`src/rtl/mage_pkg.sv`:
```
// Shared types and default sizes for the loop induction-variable generator.
package mage_pkg;

    localparam int N_LOOPS_DEF   = 4;
    localparam int NBIT_LP_IV    = 8;
    localparam int NBIT_ITER_CNT = 24;
    localparam int NBIT_N_ACTIVE = $clog2(N_LOOPS_DEF + 1);

    typedef enum logic [1:0] {
        LP_IDLE = 2'd0,
        LP_RUN  = 2'd1,
        LP_DONE = 2'd2
    } lp_iv_state_e;

    typedef struct packed {
        logic [N_LOOPS_DEF*NBIT_LP_IV-1:0] bound;
        logic [N_LOOPS_DEF*NBIT_LP_IV-1:0] step;
        logic [NBIT_N_ACTIVE-1:0]          n_active;
    } lp_cfg_t;

endpackage

```
`src/rtl/lp_level_cnt.sv`:
```
// One level of the loop nest: an iv register that steps when carried into
// and wraps to zero (raising carry out) once it would reach its bound.
module lp_level_cnt #(
    parameter int NBIT = 8
) (
    input  logic            i_clk,
    input  logic            i_rst,
    input  logic            i_clear,
    input  logic            i_hold,
    input  logic            i_enable,
    input  logic            i_carry,
    input  logic [NBIT-1:0] i_bound,
    input  logic [NBIT-1:0] i_step,
    output logic [NBIT-1:0] o_iv,
    output logic            o_carry
);

    logic [NBIT-1:0] r_iv;
    logic [NBIT:0]   w_nxt;
    logic            w_wrap;

    // The extra sum bit keeps a large step from aliasing back under the bound.
    assign w_nxt   = {1'b0, r_iv} + {1'b0, i_step};
    assign w_wrap  = (w_nxt >= {1'b0, i_bound});
    assign o_carry = i_enable ? (i_carry & w_wrap) : i_carry;
    assign o_iv    = r_iv;

    always_ff @(posedge i_clk or posedge i_rst) begin
        if (i_rst) begin
            r_iv <= '0;
        end else if (i_clear) begin
            r_iv <= '0;
        end else if (!i_hold && i_enable && i_carry) begin
            r_iv <= w_wrap ? '0 : w_nxt[NBIT-1:0];
        end
    end

endmodule

```
`src/rtl/lp_iv_gen.sv`:
```
// Loop-nest induction-variable generator feeding the address generation engine.
// Optional iteration counter output enabled by defining MAGE_LP_ITER_CNT_EN.
module lp_iv_gen
    import mage_pkg::lp_iv_state_e;
    import mage_pkg::LP_IDLE;
    import mage_pkg::LP_RUN;
    import mage_pkg::LP_DONE;
    import mage_pkg::N_LOOPS_DEF;
#(
    parameter int N_LOOPS       = N_LOOPS_DEF,
    parameter int NBIT_LP_IV    = mage_pkg::NBIT_LP_IV,
    parameter int NBIT_ITER_CNT = mage_pkg::NBIT_ITER_CNT
) (
    input  logic                             clk_i,
    input  logic                             rst_i,
    input  logic                             start_i,
    input  logic                             stall_i,
    input  logic [N_LOOPS*NBIT_LP_IV-1:0]    bound_i,
    input  logic [N_LOOPS*NBIT_LP_IV-1:0]    step_i,
    input  logic [$clog2(N_LOOPS+1)-1:0]     n_active_i,
    output logic [N_LOOPS*NBIT_LP_IV-1:0]    iv_o,
    output logic                             valid_o,
    output logic                             acc_reset_o,
    output logic                             end_lp_o,
    output logic                             busy_o
`ifdef MAGE_LP_ITER_CNT_EN
    ,
    output logic [NBIT_ITER_CNT-1:0]         iter_cnt_o
`endif
);

    localparam int NA_W = $clog2(N_LOOPS + 1);

    lp_iv_state_e                     r_state;
    logic [N_LOOPS*NBIT_LP_IV-1:0]    r_bound;
    logic [N_LOOPS*NBIT_LP_IV-1:0]    r_step;
    logic [NA_W-1:0]                  r_n_active;
    logic                             r_valid;
    logic                             r_acc_reset;
    logic                             r_end_lp;
    logic                             r_busy;

    logic                             w_start;
    logic                             w_hold;
    logic                             w_zero_bound;
    logic [N_LOOPS-1:0]               w_enable;
    logic [N_LOOPS:0]                 w_carry;

    assign w_start    = (r_state == LP_IDLE) && start_i;
    assign w_hold     = stall_i || (r_state != LP_RUN);
    assign w_carry[0] = 1'b1;

    always_comb begin
        w_zero_bound = 1'b0;
        for (int i = 0; i < N_LOOPS; i++) begin
            if ((i < int'(n_active_i)) && (bound_i[i*NBIT_LP_IV +: NBIT_LP_IV] == '0)) begin
                w_zero_bound = 1'b1;
            end
        end
    end

    // Disabled levels pass the carry straight through, so the carry leaving
    // the top of the chain marks the final iteration for any n_active.
    for (genvar g = 0; g < N_LOOPS; g++) begin : g_level
        assign w_enable[g] = (g < int'(r_n_active));

        lp_level_cnt #(
            .NBIT (NBIT_LP_IV)
        ) u_level (
            .i_clk    (clk_i),
            .i_rst    (rst_i),
            .i_clear  (w_start),
            .i_hold   (w_hold),
            .i_enable (w_enable[g]),
            .i_carry  (w_carry[g]),
            .i_bound  (r_bound[g*NBIT_LP_IV +: NBIT_LP_IV]),
            .i_step   (r_step[g*NBIT_LP_IV +: NBIT_LP_IV]),
            .o_iv     (iv_o[g*NBIT_LP_IV +: NBIT_LP_IV]),
            .o_carry  (w_carry[g+1])
        );
    end

    always_ff @(posedge clk_i or posedge rst_i) begin
        if (rst_i) begin
            r_state     <= LP_IDLE;
            r_bound     <= '0;
            r_step      <= '0;
            r_n_active  <= '0;
            r_valid     <= 1'b0;
            r_acc_reset <= 1'b0;
            r_end_lp    <= 1'b0;
            r_busy      <= 1'b0;
        end else begin
            case (r_state)
                LP_IDLE: begin
                    r_end_lp <= 1'b0;
                    if (start_i) begin
                        r_bound    <= bound_i;
                        r_step     <= step_i;
                        r_n_active <= n_active_i;
                        if (w_zero_bound) begin
                            r_state  <= LP_DONE;
                            r_end_lp <= 1'b1;
                        end else begin
                            r_state     <= LP_RUN;
                            r_valid     <= 1'b1;
                            r_acc_reset <= 1'b1;
                            r_busy      <= 1'b1;
                        end
                    end
                end
                LP_RUN: begin
                    if (!stall_i) begin
                        if (w_carry[N_LOOPS]) begin
                            r_state     <= LP_DONE;
                            r_valid     <= 1'b0;
                            r_acc_reset <= 1'b0;
                            r_busy      <= 1'b0;
                            r_end_lp    <= 1'b1;
                        end else begin
                            // Innermost level wrapping means the next iv[0] is zero.
                            r_acc_reset <= w_carry[1];
                        end
                    end
                end
                LP_DONE: begin
                    r_end_lp <= 1'b0;
                    r_state  <= LP_IDLE;
                end
                default: begin
                    r_state <= LP_IDLE;
                end
            endcase
        end
    end

    assign valid_o     = r_valid;
    assign acc_reset_o = r_acc_reset;
    assign end_lp_o    = r_end_lp;
    assign busy_o      = r_busy;

`ifdef MAGE_LP_ITER_CNT_EN
    logic [NBIT_ITER_CNT-1:0] r_iter_cnt;

    always_ff @(posedge clk_i or posedge rst_i) begin
        if (rst_i) begin
            r_iter_cnt <= '0;
        end else if (w_start) begin
            r_iter_cnt <= '0;
        end else if ((r_state == LP_RUN) && !stall_i && (r_iter_cnt != '1)) begin
            r_iter_cnt <= r_iter_cnt + NBIT_ITER_CNT'(1);
        end
    end

    assign iter_cnt_o = r_iter_cnt;
`endif

endmodule
```
`config.mk`:
```
export PLATFORM = asap7
export DESIGN_NAME = lp_iv_gen
export DESIGN_NICKNAME = d
export VERILOG_FILES = /design/src/rtl/mage_pkg.sv /design/src/rtl/lp_level_cnt.sv /design/src/rtl/lp_iv_gen.sv
export SDC_FILE = /design/constraint.sdc
export NUM_CORES = 1
export LEC_CHECK = 0
export ABC_AREA = 1
export BUFFER_PORTS_ARGS = -buffer_cell BUFx2_ASAP7_75t_R
export CAP_MARGIN = 10
export CORE_MARGIN = 2
export CORE_UTILIZATION = 60
export CORNER = TC
export CTS_CLUSTER_DIAMETER = 5
export DETAILED_ROUTE_END_ITERATION = 8
export HOLD_SLACK_MARGIN = 8.0
export PLACE_DENSITY_LB_ADDON = 0.15
export RECOVER_POWER = 100
export SKIP_CTS_REPAIR_TIMING = 1
export SYNTH_ARGS = -nofsm -noshare
export SYNTH_HDL_FRONTEND = slang
export SYNTH_HIERARCHICAL = 1
export SYNTH_MINIMUM_KEEP_SIZE = 0
export SYNTH_SLANG_ARGS = --single-unit
```
`constraint.sdc`:
```
# times in ps, capacitances in fF
create_clock -name clk_i -period 770 [get_ports clk_i]
set_input_delay 77 -clock clk_i [delete_from_list [all_inputs] [get_ports clk_i]]
set_output_delay 77 -clock clk_i [all_outputs]
set_load 1 [all_outputs]
```
`asap7_excerpts/config.mk`:
```
# Some lines of asap7/config.mk
# The design's config.mk overrides what is set with ?=.
export DONT_USE_CELLS          = *x1p*_ASAP7* *xp*_ASAP7*
export DONT_USE_CELLS          += SDF* ICG*
export IO_PLACER_H             ?= M4
export IO_PLACER_V             ?= M5
export MIN_ROUTING_LAYER       ?= M2
export MIN_CLK_ROUTING_LAYER   ?= M4
export MAX_ROUTING_LAYER       ?= M7
```
`asap7_excerpts/tech.lef`:
```
# Some lines of asap7/lef/asap7_tech_1x_201209.lef
LAYER M2
  TYPE ROUTING ;
  DIRECTION HORIZONTAL ;
  WIDTH 0.018 ;
  PITCH 0.045 0.036 ;
END M2
LAYER M3
  TYPE ROUTING ;
  DIRECTION VERTICAL ;
  PITCH 0.036 ;
  WIDTH 0.018 ;
END M3
LAYER M4
  TYPE ROUTING ;
  DIRECTION HORIZONTAL ;
  PITCH 0.048 ;
  WIDTH 0.024 ;
END M4
LAYER M5
  TYPE ROUTING ;
  DIRECTION VERTICAL ;
  PITCH 0.048 ;
  WIDTH 0.024 ;
END M5
LAYER M6
  TYPE ROUTING ;
  DIRECTION HORIZONTAL ;
  PITCH 0.064 ;
  WIDTH 0.032 ;
END M6
LAYER M7
  TYPE ROUTING ;
  DIRECTION VERTICAL ;
  PITCH 0.064 ;
  WIDTH 0.032 ;
  TYPE ROUTING ;
  DIRECTION VERTICAL ;
END M7
# Some lines of asap7/lef/asap7sc7p5t_28_R_1x_220121a.lef
SITE asap7sc7p5t
  CLASS CORE ;
  SIZE 0.054 BY 0.270 ;
END asap7sc7p5t
```
`asap7_excerpts/setRC.tcl`:
```
# Some lines of asap7/setRC.tcl
# Resistance in kohm and capacitance in fF, per um of wire. Final timing uses extracted values instead.
set_layer_rc -layer M2 -resistance 4.62311E-02 -capacitance 1.84542E-01
set_layer_rc -layer M3 -resistance 3.63251E-02 -capacitance 1.53955E-01
set_layer_rc -layer M4 -resistance 2.03083E-02 -capacitance 1.89434E-01
set_layer_rc -layer M5 -resistance 1.93005E-02 -capacitance 1.71593E-01
set_layer_rc -layer M6 -resistance 1.18619E-02 -capacitance 1.76146E-01
set_layer_rc -layer M7 -resistance 1.25311E-02 -capacitance 1.47030E-01
set_wire_rc -signal -resistance 3.23151E-02 -capacitance 1.73323E-01
set_wire_rc -clock -resistance 5.13971E-02 -capacitance 1.44549E-01
```
`asap7_excerpts/cells.lib`:
```
/* Excerpt of the cell library that the flow read, with its values unchanged. It holds, for a
   selection of cell families, the type with the most instances after synthesis of the first run. It
   also covers part of the worst setup path after layout of the first run. Some of that path's arcs
   have their delay table, in full. Of an arc's conditions, only those that set its delay on the
   path are kept. All files have the units and conditions of the first. Other cells, attributes and
   tables are omitted. */
/* asap7/lib/NLDM/asap7sc7p5t_INVBUF_RVT_TT_nldm_220122.lib.gz */
library (asap7sc7p5t_INVBUF_RVT_TT_nldm_211120) {
  delay_model : table_lookup;
  capacitive_load_unit (1,ff);
  leakage_power_unit : "1pW";
  time_unit : "1ps";
  voltage_unit : "1V";
  input_threshold_pct_fall : 50;
  input_threshold_pct_rise : 50;
  nom_temperature : 25;
  nom_voltage : 0.7;
  output_threshold_pct_fall : 50;
  output_threshold_pct_rise : 50;
  slew_lower_threshold_pct_fall : 10;
  slew_lower_threshold_pct_rise : 10;
  slew_upper_threshold_pct_fall : 90;
  slew_upper_threshold_pct_rise : 90;
  operating_conditions (PVT_0P7V_25C) {
    process : 1;
    temperature : 25;
    voltage : 0.7;
  }
  cell (INVx1_ASAP7_75t_R) {
    area : 0.04374;
    leakage_power () {
      value : 51.1588;
    }
    pin (Y) {
      direction : output;
      function : "!A";
    }
    pin (A) {
      direction : input;
      capacitance : 0.619928;
    }
  }
}
/* asap7/lib/NLDM/asap7sc7p5t_OA_RVT_TT_nldm_211120.lib.gz */
library (asap7sc7p5t_OA_RVT_TT_nldm_211120) {
  lu_table_template (delay_template_7x7_x1) {
    variable_1 : input_net_transition;
    variable_2 : total_output_net_capacitance;
  }
  cell (OAI21x1_ASAP7_75t_R) {
    area : 0.11664;
    leakage_power () {
      value : 140.085;
    }
    pin (Y) {
      direction : output;
      function : "(!A1 * !A2) + (!B)";
      timing () {
        related_pin : "B";
        timing_sense : negative_unate;
        timing_type : combinational;
        when : "(!A1 * A2)";
        cell_fall (delay_template_7x7_x1) {
          index_1 ("5, 10, 20, 40, 80, 160, 320");
          index_2 ("0.72, 1.44, 2.88, 5.76, 11.52, 23.04, 46.08");
          values ( \
            "8.22744, 10.3949, 14.5718, 22.8155, 39.2879, 71.8663, 137.19", \
            "9.81541, 11.8825, 16.1018, 24.424, 40.7615, 73.4679, 138.733", \
            "12.418, 15.0063, 19.373, 27.5656, 44.0847, 76.5652, 142.019", \
            "15.9785, 19.4435, 25.0625, 34.3845, 50.7779, 83.1818, 148.368", \
            "20.6534, 25.3402, 32.9824, 45.1841, 64.108, 96.8758, 162.109", \
            "26.772, 32.9743, 43.1117, 59.5788, 85.2036, 123.983, 189.428", \
            "34.6669, 42.8067, 56.4126, 78.2367, 112.787, 164.733, 242.815" \
          );
        }
      }
    }
    pin (A1) {
      direction : input;
      capacitance : 1.1124;
    }
    pin (A2) {
      direction : input;
      capacitance : 0.952497;
    }
    pin (B) {
      direction : input;
      capacitance : 1.25069;
    }
  }
}
/* asap7/lib/NLDM/asap7sc7p5t_SEQ_RVT_TT_nldm_220123.lib */
library (asap7sc7p5t_SEQ_RVT_TT_nldm_220123) {
  cell (DFFASRHQNx1_ASAP7_75t_R) {
    area : 0.37908;
    leakage_power () {
      value : 288.555;
    }
    pin (QN) {
      direction : output;
      function : "IQN";
    }
    pin (CLK) {
      direction : input;
      capacitance : 0.462899;
    }
    pin (D) {
      direction : input;
      capacitance : 0.561679;
    }
    pin (RESETN) {
      direction : input;
      capacitance : 0.73979;
    }
    pin (SETN) {
      direction : input;
      capacitance : 1.07945;
    }
    ff (IQN,IQNN) {
      clear : "!SETN";
      clocked_on : "CLK";
      next_state : "!D";
      preset : "!RESETN";
    }
  }
}
/* asap7/lib/NLDM/asap7sc7p5t_SIMPLE_RVT_TT_nldm_211120.lib.gz */
library (asap7sc7p5t_SIMPLE_RVT_TT_nldm_211120) {
  lu_table_template (delay_template_7x7_x1) {
    variable_1 : input_net_transition;
    variable_2 : total_output_net_capacitance;
  }
  cell (FAx1_ASAP7_75t_R) {
    area : 0.20412;
    pin (CON) {
      direction : output;
      function : "(!A * !B) + (!A * !CI) + (!B * !CI)";
    }
    pin (SN) {
      direction : output;
      function : "(A * B * !CI) + (A * !B * CI) + (!A * B * CI) + (!A * !B * !CI)";
      timing () {
        related_pin : "B";
        timing_sense : non_unate;
        timing_type : combinational;
        cell_fall (delay_template_7x7_x1) {
          index_1 ("5, 10, 20, 40, 80, 160, 320");
          index_2 ("0.72, 1.44, 2.88, 5.76, 11.52, 23.04, 46.08");
          values ( \
            "36.9205, 50.6579, 77.52, 131.066, 237.31, 449.432, 874.429", \
            "38.1933, 51.9429, 78.9884, 132.571, 238.872, 450.841, 876.014", \
            "41.1513, 55.1038, 82.0591, 135.794, 242.384, 454.345, 879.263", \
            "47.3629, 61.1132, 88.0844, 141.621, 248.016, 460.581, 885.519", \
            "58.2256, 73.4846, 101.631, 154.981, 261.204, 473.669, 898.669", \
            "73.1688, 91.3901, 123.849, 180.847, 286.859, 498.827, 925.256", \
            "93.7996, 116.304, 155.698, 223.472, 338.522, 551.384, 973.823" \
          );
        }
      }
    }
    pin (A) {
      direction : input;
      capacitance : 1.82696;
    }
    pin (B) {
      direction : input;
      capacitance : 1.99671;
    }
    pin (CI) {
      direction : input;
      capacitance : 1.49446;
    }
  }
  cell (NAND2x1_ASAP7_75t_R) {
    area : 0.08748;
    leakage_power () {
      value : 91.2355;
    }
    pin (Y) {
      direction : output;
      function : "(!A) + (!B)";
    }
    pin (A) {
      direction : input;
      capacitance : 0.990183;
    }
    pin (B) {
      direction : input;
      capacitance : 0.990331;
    }
  }
  cell (NOR2x1_ASAP7_75t_R) {
    area : 0.08748;
    leakage_power () {
      value : 82.0628;
    }
    pin (Y) {
      direction : output;
      function : "(!A * !B)";
      timing () {
        related_pin : "A";
        timing_sense : negative_unate;
        timing_type : combinational;
        cell_rise (delay_template_7x7_x1) {
          index_1 ("5, 10, 20, 40, 80, 160, 320");
          index_2 ("0.72, 1.44, 2.88, 5.76, 11.52, 23.04, 46.08");
          values ( \
            "9.49606, 12.3667, 18.0219, 29.2492, 51.6506, 96.4158, 185.878", \
            "11.0345, 13.9278, 19.6124, 30.8605, 53.2708, 98.0424, 187.542", \
            "13.4771, 16.6966, 22.4117, 33.688, 56.1423, 100.93, 190.424", \
            "16.7342, 20.6124, 27.3509, 39.1046, 61.6119, 106.296, 196.011", \
            "20.8504, 25.9927, 34.468, 48.3573, 72.3288, 116.989, 206.751", \
            "25.2769, 32.434, 43.7216, 61.7229, 90.5384, 138.6, 228.136", \
            "29.8446, 39.6717, 55.2448, 79.5158, 115.908, 174.668, 271.132" \
          );
        }
      }
    }
    pin (A) {
      direction : input;
      capacitance : 1.00136;
    }
    pin (B) {
      direction : input;
      capacitance : 1.01718;
    }
  }
}
```
* After elaboration in Yosys (flattened, before gate mapping) *
Index checks and enable logic that the tools add are counted.

cells by class
  multiplexer cells = 38
  bitwise gates (word level) = 3
  eq/ne operators = 7
  add/subtract/negate cells = 4
  reduce and logical (&&, ||, !) cells = 30
  order comparisons = 12

operator list
  operator            count
  $mux 8              12
  $add 8x8->9         4
  $ge 9x8->1          4
  $logic_not 8->1     4
  $mux 1              18
  $logic_and 1x1->1   12
  $lt 1x3->1 const A  4
  $lt 2x3->1 const A  4
  $reduce_bool 2->1   5
  $mux 2              4
  $ne 2x2->1 const B  3
  $reduce_and 3->1    2
  $reduce_and 5->1    1
  $ne 2x1->1 const B  2
  $pmux 1 s2          2
  $pmux 2 s2          1
  $reduce_and 4->1    1
  $and 1x1->1         3
  $pmux 1 s3          1
  $reduce_bool 3->1   1
  $eq 2x1->1 const B  1
  $eq 2x2->1 const B  1
  $logic_not 2->1     1
  $reduce_and 2->1    1
  other kinds (2)     2

word-level totals
  flip-flop bits (word level) = 104
  output and inout bits = 36
  word-level logic and storage cells = 105

* Depth between registers and ports, before layout *
Gate-level depths: netlist of the first run.

  depth in word-level cells = 12
  depth in mapped cells = 25

* By module *
The synthesis of the first run kept the hierarchy.

by module, submodules not included
  module        cells an instance  area an instance (um2)  times used
  lp_level_cnt  163                18.181                  4
  lp_iv_gen     378                51.978                  1

* Least setup slack after synthesis of the first run *
OpenSTA, ideal clock, no wires.

  kind = register to register
  from = reg r_step[0]
  to = reg g_level[3].u_level.r_iv[3]
  slack = 170.2 ps
  period minus slack after synthesis = 599.8 ps
  cell stages (with the launch flop) = 24
  buffers on the path = 1
  data arrival time = 574.2 ps
  path through = DFFASRHQNx1 -> INVx1 -> INVx1 -> NOR2x1 -> FAx1 -> NAND2x1 -> OAI21x1 -> MAJx2 -> NOR2x1 -> OAI21x1 -> NOR3x1 -> AOI21x1 -> AOI21x1 -> INVx1 -> AOI21x1 -> INVx1 -> AOI21x1 -> INVx1 -> OR3x1 -> AND2x2 -> BUFx2 -> INVx1 -> OAI21x1 -> OAI21x1

between the ends
  word-level cells in the longest chain between the ends = 9

ends and longest elaborated chain
  what                                  RTL line            RTL
  start, declared                       lp_iv_gen.sv:36     logic [N_LOOPS*NBIT_LP_IV-1:0] r_step;
  start signal, assigned                lp_iv_gen.sv:99     r_step <= step_i;
  $add 8x8->9 *                         lp_level_cnt.sv:23  assign w_nxt = {1'b0, r_iv} + {1'b0, i_step};
  $ge 9x8->1 *                          lp_level_cnt.sv:24  assign w_wrap = (w_nxt >= {1'b0, i_bound});
  $mux 1 *                              lp_level_cnt.sv:25  assign o_carry = i_enable ? (i_carry & w_wrap) : i_carry;
  via w_carry[1]                        lp_iv_gen.sv:47     logic [N_LOOPS:0] w_carry;
  $and 1x1->1                           lp_level_cnt.sv:25
  $mux 1 *                              lp_level_cnt.sv:25
  via w_carry[2]                        lp_iv_gen.sv:47
  $and 1x1->1                           lp_level_cnt.sv:25
  $mux 1 *                              lp_level_cnt.sv:25
  via w_carry[3]                        lp_iv_gen.sv:47
  $logic_and 1x1->1 *                   lp_level_cnt.sv:33  end else if (!i_hold && i_enable && i_carry) begin
  $reduce_bool 2->1 (no source line) *  -
  end signal, assigned                  lp_level_cnt.sv:34  r_iv <= w_wrap ? '0 : w_nxt[NBIT-1:0];
  end, declared                         lp_level_cnt.sv:18  logic [NBIT-1:0] r_iv;

The timed path passes the listed nets; every way through them passes the cells marked *.
A chain may end at the register's enable or synchronous reset.

* Worst setup path after layout of the first run *
  from = reg g_level[0].u_level.r_iv[1]
  to = reg g_level[3].u_level.r_iv[3]

between the ends
  word-level cells in the longest chain between the ends = 9

ends and longest elaborated chain
  what                                  RTL line
  start, declared                       lp_level_cnt.sv:18
  start signal, assigned                lp_level_cnt.sv:34
  $add 8x8->9 *                         lp_level_cnt.sv:23
  $ge 9x8->1 *                          lp_level_cnt.sv:24
  $mux 1 *                              lp_level_cnt.sv:25
  via w_carry[1]                        lp_iv_gen.sv:47
  $and 1x1->1                           lp_level_cnt.sv:25
  $mux 1 *                              lp_level_cnt.sv:25
  via w_carry[2]                        lp_iv_gen.sv:47
  $and 1x1->1                           lp_level_cnt.sv:25
  $mux 1 *                              lp_level_cnt.sv:25
  via w_carry[3]                        lp_iv_gen.sv:47
  $logic_and 1x1->1 *                   lp_level_cnt.sv:33
  $reduce_bool 2->1 (no source line) *  -

Marked as above.

* The excerpt's cells in the synthesized netlist of the first run *
instances and area
  cell type         count  area (um2)
  INVx1             191    8.354
  NOR2x1            152    13.297
  NAND2x1           147    12.860
  DFFASRHQNx1       104    39.424
  OAI21x1           100    11.664
  FAx1              4      0.816
  other types (28)  332    38.287
  total             1030   124.703

* Cell delays on the worst setup path of the routed design of the first run *
With extracted wires. A load is pins plus wire; the timer also models wire resistance, so a delay can differ from the table's value at that load.

launch
  kind = register to register
  launch clock arrival = 65.6 ps

arc by arc
  cell type    pins       edge in and out  wire delay to the input (ps)  slew at the input (ps)  load capacitance (fF)  arc delay (ps)  arrival at the output (ps)
  DFFASRHQNx1  CLK to QN  rise to fall     0.0                           29.1                    3.71                   78.5            144.1
  INVx1        A to Y     fall to rise     0.6                           45.1                    6.08                   42.9            187.6
  FAx1         B to SN    rise to fall     0.3                           61.7                    2.95                   96.1            284.0
  NAND2x1      A to Y     fall to rise     0.2                           89.7                    1.35                   35.7            319.9
  OAI21x1      B to Y     rise to fall     0.1                           36.1                    1.01                   16.6            336.6
  MAJx2        C to Y     fall to fall     0.1                           17.7                    1.20                   30.3            367.0
  NOR2x1       A to Y     fall to rise     0.1                           11.3                    1.20                   13.3            380.4
  OAI21x1      A1 to Y    rise to fall     0.1                           16.8                    1.46                   12.4            392.8
  NOR3x1       B to Y     fall to rise     0.1                           15.6                    1.18                   16.0            409.0
  AOI21x1      A2 to Y    rise to fall     0.1                           18.8                    2.13                   15.1            424.3
  AOI21x1      A2 to Y    fall to rise     0.2                           19.7                    1.84                   18.6            443.0
  INVx1        A to Y     rise to fall     0.2                           23.9                    2.49                   18.1            461.3
  AOI21x1      B to Y     fall to rise     0.1                           22.2                    1.01                   16.6            478.1
  INVx1        A to Y     rise to fall     0.1                           18.7                    2.41                   16.2            494.4
  AOI21x1      B to Y     fall to rise     0.1                           20.5                    0.74                   15.1            509.5
  INVx1        A to Y     rise to fall     0.1                           16.5                    2.60                   16.0            525.7
  OR3x1        B to Y     fall to fall     0.3                           21.6                    1.29                   34.1            560.1
  AND2x2       B to Y     fall to fall     0.1                           16.1                    9.71                   37.3            597.5
  INVx1        A to Y     fall to rise     0.6                           40.6                    7.10                   45.1            643.2
  OAI21x1      B to Y     rise to fall     0.3                           69.9                    1.21                   22.4            666.0
  OAI21x1      A1 to Y    fall to rise     0.1                           24.7                    0.72                   16.0            682.1

end of the path
  data arrival time = 682.2 ps
  required time = 817.7 ps
  slack = 135.5 ps

==> summary.txt, run 1 <==
Critical path
  • Critical setup path kind: register to register
  • Worst EP arrival: 682 ps
  • Req. time, crit path: 818 ps
  • Worst Reg-to-Reg Cells: 20
  • CP Capture Type: register
  • CP max FO: 9
  • Worst r2r src: g_level[0].u_level/o_iv[1]$_DFFE_PP0P_
  • Worst setup SP type: register
  • Crit path from: g_level[0].u_level/o_iv[1]$_DFFE_PP0P_

Logic synthesis
  • Yosys reg bits: 104
  • Number of distinct library cells after synthesis: 34
  • Asr flop ratio synth: 100.0%
  • Main synth FF type: DFFASRHQNx1
  • Syn avg cell area: 0.1211 µm²
  • Syn Inst Count: 1,030
  • Yosys top cell by area: DFFASRHQNx1
  • Post-synth top area share: 31.61%
  • Sequential-to-total area share from yosys stat: 31.61%
  • Most area-consuming cells after synthesis: DFFASRHQNx1 32%, NOR2x1 11%, NAND2x1 10%
  • Synth warn: 36
  • Synthesized area: 124.7 µm²

STA
  • Worst slew pin tran: 326.9 ps
  • Final hold violation count: 0
  • Crit share post-route: 82.40%
  • RSZ-0062 raised after global routing: no
  • FMAX: 1.576 GHz
  • Fin. max-slew vios: 99
  • Slew margin rel.: -2.155%
  • Setup TNS: 0 ps
  • Endpoints failing setup: 0
  • Minimum clock period: 634.5 ps
  • Clock skew: 5.609 ps

Route
  • WL M2: 901 µm
  • Per-cell routed wire length: 1.749 µm
  • Final wirelength: 2.323 mm
  • DR iter-0 viols: 126
  • Vias per inst: 6.361
  • Drt first pass iters: 4
  • Antenna viol nets, final: 0
  • Vias: 8,448
  • M4 WL: 241 µm
  • Drt drc: 0
  • M3 wire length: 1.095 mm

Min path
  • Hold depth: 2
  • Worst hold-check path type: primary input to register
  • Hold Crit Start: step_i[10]

GRT
  • GR Overflow Total: 0
  • Largest net degree at the start of global routing: 73
  • Vias in the first global route: 7,863
  • First-pass GRT wire length: 3.778 mm
  • GRT Overall Usage: 8.370%

Layout
  • Post-Route Utilization: 68.42%
  • Antenna diodes: 0
  • Area Overhead vs Synth: 10.65%
  • Ratio of cells with drive above 1 in the final layout: 17.97%
  • Nets: 1,294

Floorplan
  • Height of the die: 18.42 µm
  • Die width: 18.42 µm
  • Die area: 339.1 µm²
  • IO Pins: 107
  • Row cnt: 52
  • Initial core utilization: 61.83%
  • Core Footprint: 201.7 µm²

Clock tree
  • Clock tree buffer depth: 2
  • H-Tree Level Count: 3
  • Cts bufs inserted: 9
  • Clock Pin Slew Worst Setup and Hold Paths: 31 ps
  • Worst-Skew Late Latency: 68 ps
  • Clock root cell: BUFx4
  • Clock tree from TritonCTS: done
  • Clock sink count: 104

Status
  • Failing checks: slew limit
  • Status: complete, but fails checks

Power and ir drop
  • Cell Pwr Density: 9266 mW/mm²
  • VDD IR max: 3.200 mV
  • LEAKAGE: 89.69 nW

Placed design
  • RD Place Congestion: 0.5822
  • Number of buffers added on ports: 106
  • Detailed placer's ending HPWL: 1.881 mm

Run
  • Max Cap Viol: 0
-- power by group --
part / internal (mW) / switching [mW] / leakage [nW]
clock network: 0.0337 / 0.0548 / 2.00
logic: 0.334 / 0.546 / 70.6
registers: 0.244 / 0.0658 / 17.1
total: 0.611 / 0.667 / 89.7
-- cell type report --
cell class,instances,area [µm²]
multi-input cells,677,71.63
clock inverters,4,0.3353
repair buffers,109,7.946
flip-flops and latches,104,39.42
well taps,104,3.033
clock buffers,12,1.341
fillers,1201,63.69
inverters,213,9.681
tie cells,105,4.593
-- path summary, 6_finish.rpt --
path                                                          endpoint  slack, ps
worst max-delay path            g_level[3].u_level/o_iv[3]$_DFFE_PP0P_        136
worst min register to register                     valid_o$_DFFE_PP0P_         57
max in group asynchronous                       r_bound[2]$_DFFE_PP0P_        595
worst max register to register  g_level[3].u_level/o_iv[3]$_DFFE_PP0P_        136
min in group asynchronous       g_level[3].u_level/o_iv[6]$_DFFE_PP0P_         31
worst min-delay path                            r_step[10]$_DFFE_PP0P_         24
-- state kept, by name (all words and copies together) (netlist names) --
signal / cells
g_level.u_level/o_iv: 32
valid_o: 1
r_n_active: 3
acc_reset_o: 1
r_state: 2
end_lp_o: 1
r_step: 32
r_bound: 32
-- cell usage after synthesis (all sizes together) (8+ instances only) --
cell type,number
INV,213
NOR2,163
NAND2,152
DFFASRHQN,104
OAI21,100
AO21,74
AOI21,50
BUF,31
XNOR2,24
XOR2,24
OR3,19
AND2,13
NOR3,13
AOI22,12
OAI22,8
-- stage by stage --
stage / power, mW / setup slack, ps / cells / hold WS, ps / instance area (µm²)
5_1_grt: 1.338 / 107.1 / 1328 / 18.04 / 138.0
3_5_place_dp: 1.197 / 138.3 / 1312 / 57.77 / 136.6
3_3_place_gp: 1.189 / 150.8 / 1312 / 56.98 / 136.6
4_1_cts: 1.286 / 137.8 / 1328 / 21.17 / 138.3
6_report: 1.279 / 135.5 / 1328 / 23.77 / 138.0
2_1_floorplan: 1.124 / 170.2 / 1130 / 55.09 / 129.1
-- cell usage in the layout (no fill, tap or decap), drive strengths merged --
cell,instances
OR3,19
FA,4
AOI21,50
NAND3,6
DFFASRHQN,104
AND3,1
INV,217
TIEHI,105
AOI211,4
AOI22,12
OAI22,8
OR4,4
NOR3,13
OAI21,100
NOR2,163
OA21,2
XOR2,24
MAJ,4
XNOR2,24
BUF,121
AO21,74
NAND2,152
AND2,13
-- per-layer routing --
layer	track usage, %	vias up	part of all wire [%]
M7	0	-	0
M6	0	0	0
M5	2.259	0	3.6
M4	3.108	68	10
M3	16.28	379	47
M2	19.34	4566	39
M1	-	3435	-
-- critical path: stages, from the launching register on --
cell         delay (ps)
DFFASRHQNx1          78
INVx1                43
FAx1                 96
NAND2x1              36
OAI21x1              17
MAJx2                30
NOR2x1               13
OAI21x1              12
NOR3x1               16
AOI21x1              15
AOI21x1              19
INVx1                18
AOI21x1              17
INVx1                16
AOI21x1              15
INVx1                16
OR3x1                34
AND2x2               37
INVx1                45
OAI21x1              22
OAI21x1              16
-- logic make-up (layout without fill, tap and decap cells) --
| group | count (synthesis) | after routing | share of synthesized area (%) |
|---|---|---|---|
| other | 5 | 105 | 0.1754 |
| and+or+nand+nor | 371 | 371 | 27.96 |
| xor gates and xnor gates | 48 | 48 | 6.173 |
| adders and majority gates | 8 | 8 | 1.076 |
| DFF | 104 | 104 | 31.61 |
| AOI/OAI and AO/OA | 250 | 250 | 22.30 |
| buffers and inverters | 244 | 338 | 10.71 |
Power figures use the tool's default switching activity.
==> run 2, diff against run 1 <==
Settings changed: ABC_AREA 1 to 0, CORE_UTILIZATION 60 to 54.
Clock period 770 ps to 530 ps, I/O delays scaled along.
==> summary.txt, run 2 <==
Status
  • Status: complete, but fails checks (unchanged)
  • Failing checks: capacitance limit, slew limit, setup timing (was slew limit)

Logic synthesis
  • Sequential-to-total area share from yosys stat: 36.21% (was 31.61%)
  • Syn Inst Count: 813 (was 1,030)
  • Top-count cell post-synth: INVx1 (unchanged)
  • Yosys reg bits: 104 (unchanged)
  • Number of distinct library cells after synthesis: 41 (was 34)
  • Synthesized area: 108.9 µm² (was 124.7 µm²)
  • Post-synth top area share: 36.21% (was 31.61%)
  • Asr flop ratio synth: 100.0% (unchanged)
  • Yosys top cell by area: DFFASRHQNx1 (unchanged)
  • Synth warn: 36 (unchanged)
  • List of most frequent post-synthesis cells: 142 x INVx1, 104 x DFFASRHQNx1, 79 x OA21x2, 78 x OR2x2, 41 x AND2x2 (was 191 x INVx1, 152 x NOR2x1, 147 x NAND2x1, 104 x DFFASRHQNx1, 100 x OAI21x1)
  • Most area-consuming cells after synthesis: DFFASRHQNx1 36%, OA21x2 7.4%, OR2x2 6.3% (was DFFASRHQNx1 32%, NOR2x1 11%, NAND2x1 10%)
  • Main synth FF type: DFFASRHQNx1 (unchanged)
  • Syn avg cell area: 0.1339 µm² (was 0.1211 µm²)

Critical path
  • Critical setup path kind: register to register (unchanged)
  • CP max FO: 4 (was 9)
  • Worst EP arrival: 590 ps (was 682 ps)
  • Req. time, crit path: 581 ps (was 818 ps)
  • CP Capture Type: register (unchanged)
  • Worst setup SP type: register (unchanged)

Layout
  • Most frequent cells in the layout: 155 x INVx1, 114 x BUFx2, 106 x TIEHIx1 (was 202 x INVx1, 152 x NOR2x1, 148 x NAND2x1)
  • Fillers: 1,146 (was 1,201)
  • Area Overhead vs Synth: 16.10% (was 10.65%)
  • Commonest non-fill, non-tap cell in the layout: INVx1 (unchanged)
  • Nets: 1,115 (was 1,294)
  • Storage cell area: 39.42 µm² (unchanged)
  • Antenna diodes: 0 (unchanged)
  • Ratio of cells with drive above 1 in the final layout: 47.03% (was 17.97%)
  • Multi-input gate area in the final layout: 60.20 µm² (was 71.63 µm²)
  • Fin area: 126.4 µm² (was 138.0 µm²)
  • Post-Layout Cell Count: 1,146 (was 1,328)

Route
  • Drt drc: 0 (unchanged)
  • Vias: 8,026 (was 8,448)
  • Final wirelength: 2.341 mm (was 2.323 mm)
  • Top Metal Used: M5 (unchanged)
  • Antenna viol nets, final: 0 (unchanged)
  • DR iter-0 viols: 198 (was 126)
  • Vias per inst: 7.003 (was 6.361)
  • M3 wire length: 1.129 mm (was 1.095 mm)
  • Drt first pass iters: 4 (unchanged)
  • Per-cell routed wire length: 2.043 µm (was 1.749 µm)
  • M4 WL: 223 µm (was 241 µm)
  • WL M2: 919 µm (was 901 µm)

STA
  • Minimum clock period: 538.9 ps (was 634.5 ps)
  • Hold_ws: 14.66 ps (was 23.77 ps)
  • Final worst-path setup slack: -8.863 ps (was 135.5 ps)
  • Crit share post-route: 101.7% (was 82.40%)
  • RSZ-0062 raised after global routing: yes (was no)
  • Fin. max-slew vios: 50 (was 99)
  • Worst slew pin tran: 433.9 ps (was 326.9 ps)
  • Clock skew: 6.017 ps (was 5.609 ps)
  • FMAX: 1.856 GHz (was 1.576 GHz)
  • Endpoints failing setup: 6 (was 0)
  • Slew margin rel.: -35.58% (was -2.155%)
  • Setup TNS: -34.63 ps (was 0 ps)
  • Final hold violation count: 0 (unchanged)

Placed design
  • Area after DPL: 124.6 µm² (was 136.6 µm²)
  • Detailed placer's ending HPWL: 1.805 mm (was 1.881 mm)
  • RD Place Congestion: 0.5753 (was 0.5822)
  • Number of buffers added on ports: 106 (unchanged)
  • Dpl cells: 1,128 (was 1,312)

GRT
  • GR Overflow Total: 0 (unchanged)
  • Largest net degree at the start of global routing: 71 (was 73)
  • GRT Overall Usage: 8.462% (was 8.370%)
  • First-pass GRT wire length: 3.637 mm (was 3.778 mm)
  • Vias in the first global route: 7,213 (was 7,863)

Floorplan
  • IO Pins: 107 (unchanged)
  • Die width: 18.20 µm (was 18.42 µm)
  • Initial core utilization: 56.10% (was 61.83%)
  • Height of the die: 18.20 µm (was 18.42 µm)
  • Row cnt: 51 (was 52)
  • Core Footprint: 194.1 µm² (was 201.7 µm²)
  • Die area: 331.2 µm² (was 339.1 µm²)

Clock tree
  • Clock root cell: BUFx4 (unchanged)
  • Clock tree buffer depth: 2 (unchanged)
  • H-Tree Level Count: 3 (unchanged)
  • Clock tree from TritonCTS: done (unchanged)
  • Clock sink count: 104 (unchanged)
  • Clock Pin Slew Worst Setup and Hold Paths: 33 ps (was 31 ps)
  • Worst-Skew Late Latency: 69 ps (was 68 ps)
  • Cts bufs inserted: 9 (unchanged)

Power and ir drop
  • LEAKAGE: 91.41 nW (was 89.69 nW)
  • VDD IR max: 4.614 mV (was 3.200 mV)
  • Cell Pwr Density: 15,450 mW/mm² (was 9266 mW/mm²)
  • Design Power: 1.953 mW (was 1.279 mW)

Min path
  • Worst hold-check path type: primary input to register (unchanged)

Run
  • Max Cap Viol: 1 (was 0)
run 2: final timing paths:
path	startpoint	endpoint	slack, ps	cells past startpoint
setup / recovery	g_level[0].u_level/o_iv[0]$_DFFE_PP0P_	g_level[3].u_level/o_iv[4]$_DFFE_PP0P_	-9	18
hold / removal	step_i[20]	r_step[20]$_DFFE_PP0P_	15	3
setup reg to reg	g_level[0].u_level/o_iv[0]$_DFFE_PP0P_	g_level[3].u_level/o_iv[4]$_DFFE_PP0P_	-9	18
hold reg to reg	g_level[2].u_level/o_iv[2]$_DFFE_PP0P_	g_level[2].u_level/o_iv[2]$_DFFE_PP0P_	60	1
max in group asynchronous	rst_i	r_step[5]$_DFFE_PP0P_	219	4
min in group asynchronous	rst_i	g_level[1].u_level/o_iv[6]$_DFFE_PP0P_	22	3
run 2: routing by layer:
| metal | global-route usage (%) | vias up |
|---|---|---|
| M5 | 2.063 | 0 |
| M7 | 0 | - |
| M4 | 2.315 | 65 |
| M1 | - | 3026 |
| M6 | 0 | 0 |
| M2 | 19.76 | 4510 |
| M3 | 17.01 | 425 |
run 2: critical path: stages (launching register included):
cell	delay (ps)
DFFASRHQNx1	76
INVx2	16
AND2x4	20
FAx1	24
AO221x1	45
NAND3x1	25
XNOR2x2	39
AND2x2	20
OR4x1	39
OA31x2	28
AOI21x1	14
INVx1	12
AOI21x1	17
INVx1	13
AOI21x1	18
AND3x4	34
OR2x6	25
AND3x1	29
AO22x2	24
run 2: final cells by class:
type                            count  area share, %
Inverter                          164          5.791
Multi-Input combinational cell    520          47.63
Clock buffer                       11          1.027
Tie cell                          106          3.668
Sequential cell                   104          31.19
Timing Repair Buffer              135          8.075
Clock inverter                      4         0.2653
Tap cell                          102          2.353
run 2: through the flow:
| stage | utilization (%) | setup WS [ps] |
|---|---|---|
| 3_3_place_gp | 64.23 | -7.213 |
| 3_5_place_dp | 64.23 | -11.68 |
| 2_1_floorplan | - | -6.564 |
| 5_1_grt | 65.13 | -28.87 |
| 4_1_cts | 65.07 | -15.70 |
| 6_report | 65.13 | -8.863 |
run 2: where the power goes:
part / total, mW / switching, mW / internal [mW] / leakage [nW]
sequential: 0.423 / 0.0507 / 0.372 / 18.4
clock: 0.129 / 0.0803 / 0.0486 / 2.00
combinational: 1.40 / 0.690 / 0.712 / 71.0
run 2: kinds of logic (layout without fill, tap and decap cells):
kind of cell / after synthesis / after routing / synth area share (%)
flops: 104 / 104 / 36.21
simple gates: 217 / 217 / 18.21
buf+inv: 184 / 314 / 8.625
xor+xnor: 48 / 48 / 7.232
other cells: 5 / 106 / 0.2009
fa+ha+maj: 36 / 36 / 4.607
compound gates: 219 / 219 / 24.91
==> run 3, diff against run 2 <==
==> constraint.sdc (replaced) <==
# times in ps, capacitances in fF
create_clock -name clk_i -period 530 [get_ports clk_i]
set_input_delay 0 -clock clk_i [delete_from_list [all_inputs] [get_ports clk_i]]
set_output_delay 0 -clock clk_i [all_outputs]
set_load 1 [all_outputs]
==> summary.txt, run 3 (same netlist as run 2, synthesis figures left out) <==
Status
  • Status: complete, but fails checks (unchanged)
  • Failing checks: setup timing (was capacitance limit, slew limit, setup timing)

Power and ir drop
  • Net Switching: 0.8333 mW (was 0.8207 mW)
  • Seq pwr share: 21.0% (was 21.6%)
  • Sw Ratio: 41.31% (was 42.01%)
  • LEAKAGE: 109.9 nW (was 91.41 nW)
  • Clock Power Share: 6.9% (was 6.6%)
  • Logic pwr share: 72.1% (was 71.8%)
  • VDD IR max: 4.653 mV (was 4.614 mV)
  • Pint: 1.184 mW (was 1.133 mW)
  • Cell Pwr Density: 14,200 mW/mm² (was 15,450 mW/mm²)

Critical path
  • CP max FO: 4 (unchanged)
  • Worst setup SP type: register (unchanged)
  • Critical setup path kind: register to register (unchanged)
  • CP Capture Type: register (unchanged)
  • Worst Reg-to-Reg Cells: 20 (was 18)
  • Worst EP arrival: 600 ps (was 590 ps)
  • Req. time, crit path: 593 ps (was 581 ps)

STA
  • Setup TNS: -18.13 ps (was -34.63 ps)
  • Crit share post-route: 101.2% (was 101.7%)
  • Final worst-path setup slack: -6.332 ps (was -8.863 ps)
  • Final hold violation count: 0 (unchanged)
  • FMAX: 1.865 GHz (was 1.856 GHz)
  • RSZ-0062 raised after global routing: yes (unchanged)
  • Clock skew: 6.747 ps (was 6.017 ps)
  • Worst slew pin tran: 319.7 ps (was 433.9 ps)
  • Slew margin rel.: 0.1072% (was -35.58%)
  • Minimum clock period: 536.3 ps (was 538.9 ps)
  • Endpoints failing setup: 5 (was 6)
  • Fin. max-slew vios: 0 (was 50)

Layout
  • Antenna diodes: 0 (unchanged)
  • Fin area: 142.1 µm² (was 126.4 µm²)
  • Ratio of cells with drive above 1 in the final layout: 56.50% (was 47.03%)
  • Post-Layout Cell Count: 1,355 (was 1,146)
  • Commonest non-fill, non-tap cell in the layout: BUFx2 (was INVx1)
  • Most frequent cells in the layout: 319 x BUFx2, 149 x INVx1, 106 x TIEHIx1 (was 155 x INVx1, 114 x BUFx2, 106 x TIEHIx1)
  • Area Overhead vs Synth: 30.49% (was 16.10%)
  • Nets: 1,324 (was 1,115)

Min path
  • Hold depth: 6 (was 3)
  • Worst hold-check path type: primary input to register (unchanged)

GRT
  • First-pass GRT wire length: 3.614 mm (was 3.637 mm)
  • Vias in the first global route: 7,136 (was 7,213)
  • Largest net degree at the start of global routing: 71 (unchanged)
  • GR Overflow Total: 0 (unchanged)
  • GRT Overall Usage: 8.352% (was 8.462%)

Clock tree
  • Clock tree buffer depth: 2 (unchanged)
  • Clock Pin Slew Worst Setup and Hold Paths: 33 ps (about the same)
  • Worst-Skew Late Latency: 69 ps (about the same)
  • H-Tree Level Count: 3 (unchanged)
  • Cts bufs inserted: 9 (unchanged)
  • Clock root cell: BUFx4 (unchanged)
  • Clock tree from TritonCTS: done (unchanged)
  • Clock sink count: 104 (unchanged)

Route
  • M4 WL: 287 µm (was 223 µm)
  • Drt drc: 0 (unchanged)
  • Drt first pass iters: 5 (was 4)
  • Vias per inst: 6.678 (was 7.003)
  • Final wirelength: 2.583 mm (was 2.341 mm)
  • Per-cell routed wire length: 1.906 µm (was 2.043 µm)
  • DR iter-0 viols: 195 (was 198)
  • Antenna viol nets, final: 0 (unchanged)
  • M3 wire length: 1.270 mm (was 1.129 mm)
  • Vias: 9,049 (was 8,026)
  • WL M2: 943 µm (was 919 µm)

Floorplan
  • Die area: 331.2 µm² (unchanged)
  • Die width: 18.20 µm (unchanged)
  • IO Pins: 107 (unchanged)
  • Row cnt: 51 (unchanged)
  • Core Footprint: 194.1 µm² (unchanged)
  • Height of the die: 18.20 µm (unchanged)
  • Initial core utilization: 56.10% (unchanged)

Placed design
  • Area after DPL: 124.7 µm² (was 124.6 µm²)
  • Detailed placer's ending HPWL: 1.793 mm (was 1.805 mm)
  • Place WS: -9.469 ps (was -11.68 ps)
  • Dpl cells: 1,129 (was 1,128)
  • RD Place Congestion: 0.5758 (was 0.5753)
  • Number of buffers added on ports: 106 (unchanged)

Run
  • Max Cap Viol: 0 (was 1)
-- run 3: worst paths after layout --
check,start,end,slack [ps]
min reg2reg,g_level[1].u_level/o_iv[2]$_DFFE_PP0P_,g_level[1].u_level/o_iv[2]$_DFFE_PP0P_,59
min,stall_i,end_lp_o$_DFFE_PP0P_,9
min in group asynchronous,rst_i,g_level[3].u_level/o_iv[7]$_DFFE_PP0P_,21
max,g_level[0].u_level/o_iv[0]$_DFFE_PP0P_,acc_reset_o$_DFFE_PP0P_,-6
max reg2reg,g_level[0].u_level/o_iv[0]$_DFFE_PP0P_,acc_reset_o$_DFFE_PP0P_,-6
max in group asynchronous,rst_i,r_bound[0]$_DFFE_PP0P_,255
-- run 3: layout make-up --
| type | count | area [µm²] |
|---|---|---|
| multi-input combinational | 520 | 60.27 |
| fill | 1038 | 52.01 |
| sequential | 104 | 39.42 |
| timing repair buffer | 344 | 25.52 |
| inverter | 164 | 7.407 |
| tie | 106 | 4.636 |
| tap | 102 | 2.974 |
| clock buffer | 14 | 1.750 |
| clock inverter | 1 | 0.08748 |
-- run 3: critical path, cell delays in order (launching register included) --
cell,delay (ps)
DFFASRHQNx1,70
INVx2,14
AND2x4,21
FAx1,24
AO221x1,45
NAND3x1,25
XNOR2x2,39
AND2x2,20
OR4x1,40
OA31x2,28
AOI21x1,15
INVx1,13
AOI21x1,18
INVx1,13
AOI21x1,19
INVx1,14
AOI21x1,15
INVx2,12
AND2x2,20
OR4x1,39
OA221x2,27
-- run 3: power groups by stage --
stage	combinational, mW	clock, mW	sequential (mW)
after floorplan	1.23	0	0.427
after detailed placement	1.39	0	0.432
after global placement	1.38	0	0.430
after global routing	1.52	0.146	0.429
after CTS	1.40	0.140	0.424
final	1.45	0.140	0.423
-- run 3: per-stage QoR --
step	hold WS, ps	util [%]	total power [mW]
2_1_floorplan	-4.416	-	1.659
3_3_place_gp	31.41	64.27	1.815
3_5_place_dp	31.20	64.27	1.823
4_1_cts	-47.11	65.22	1.960
5_1_grt	8.656	73.20	2.093
6_report	8.566	73.20	2.017
-- run 3: per-layer routing --
metal | track usage, % | share of wire [%]
M2 | 19.99 | 37
M3 | 16.38 | 49
M4 | 2.399 | 11
M5 | 1.928 | 3.1
M6 | 0 | 0
M7 | 0 | 0
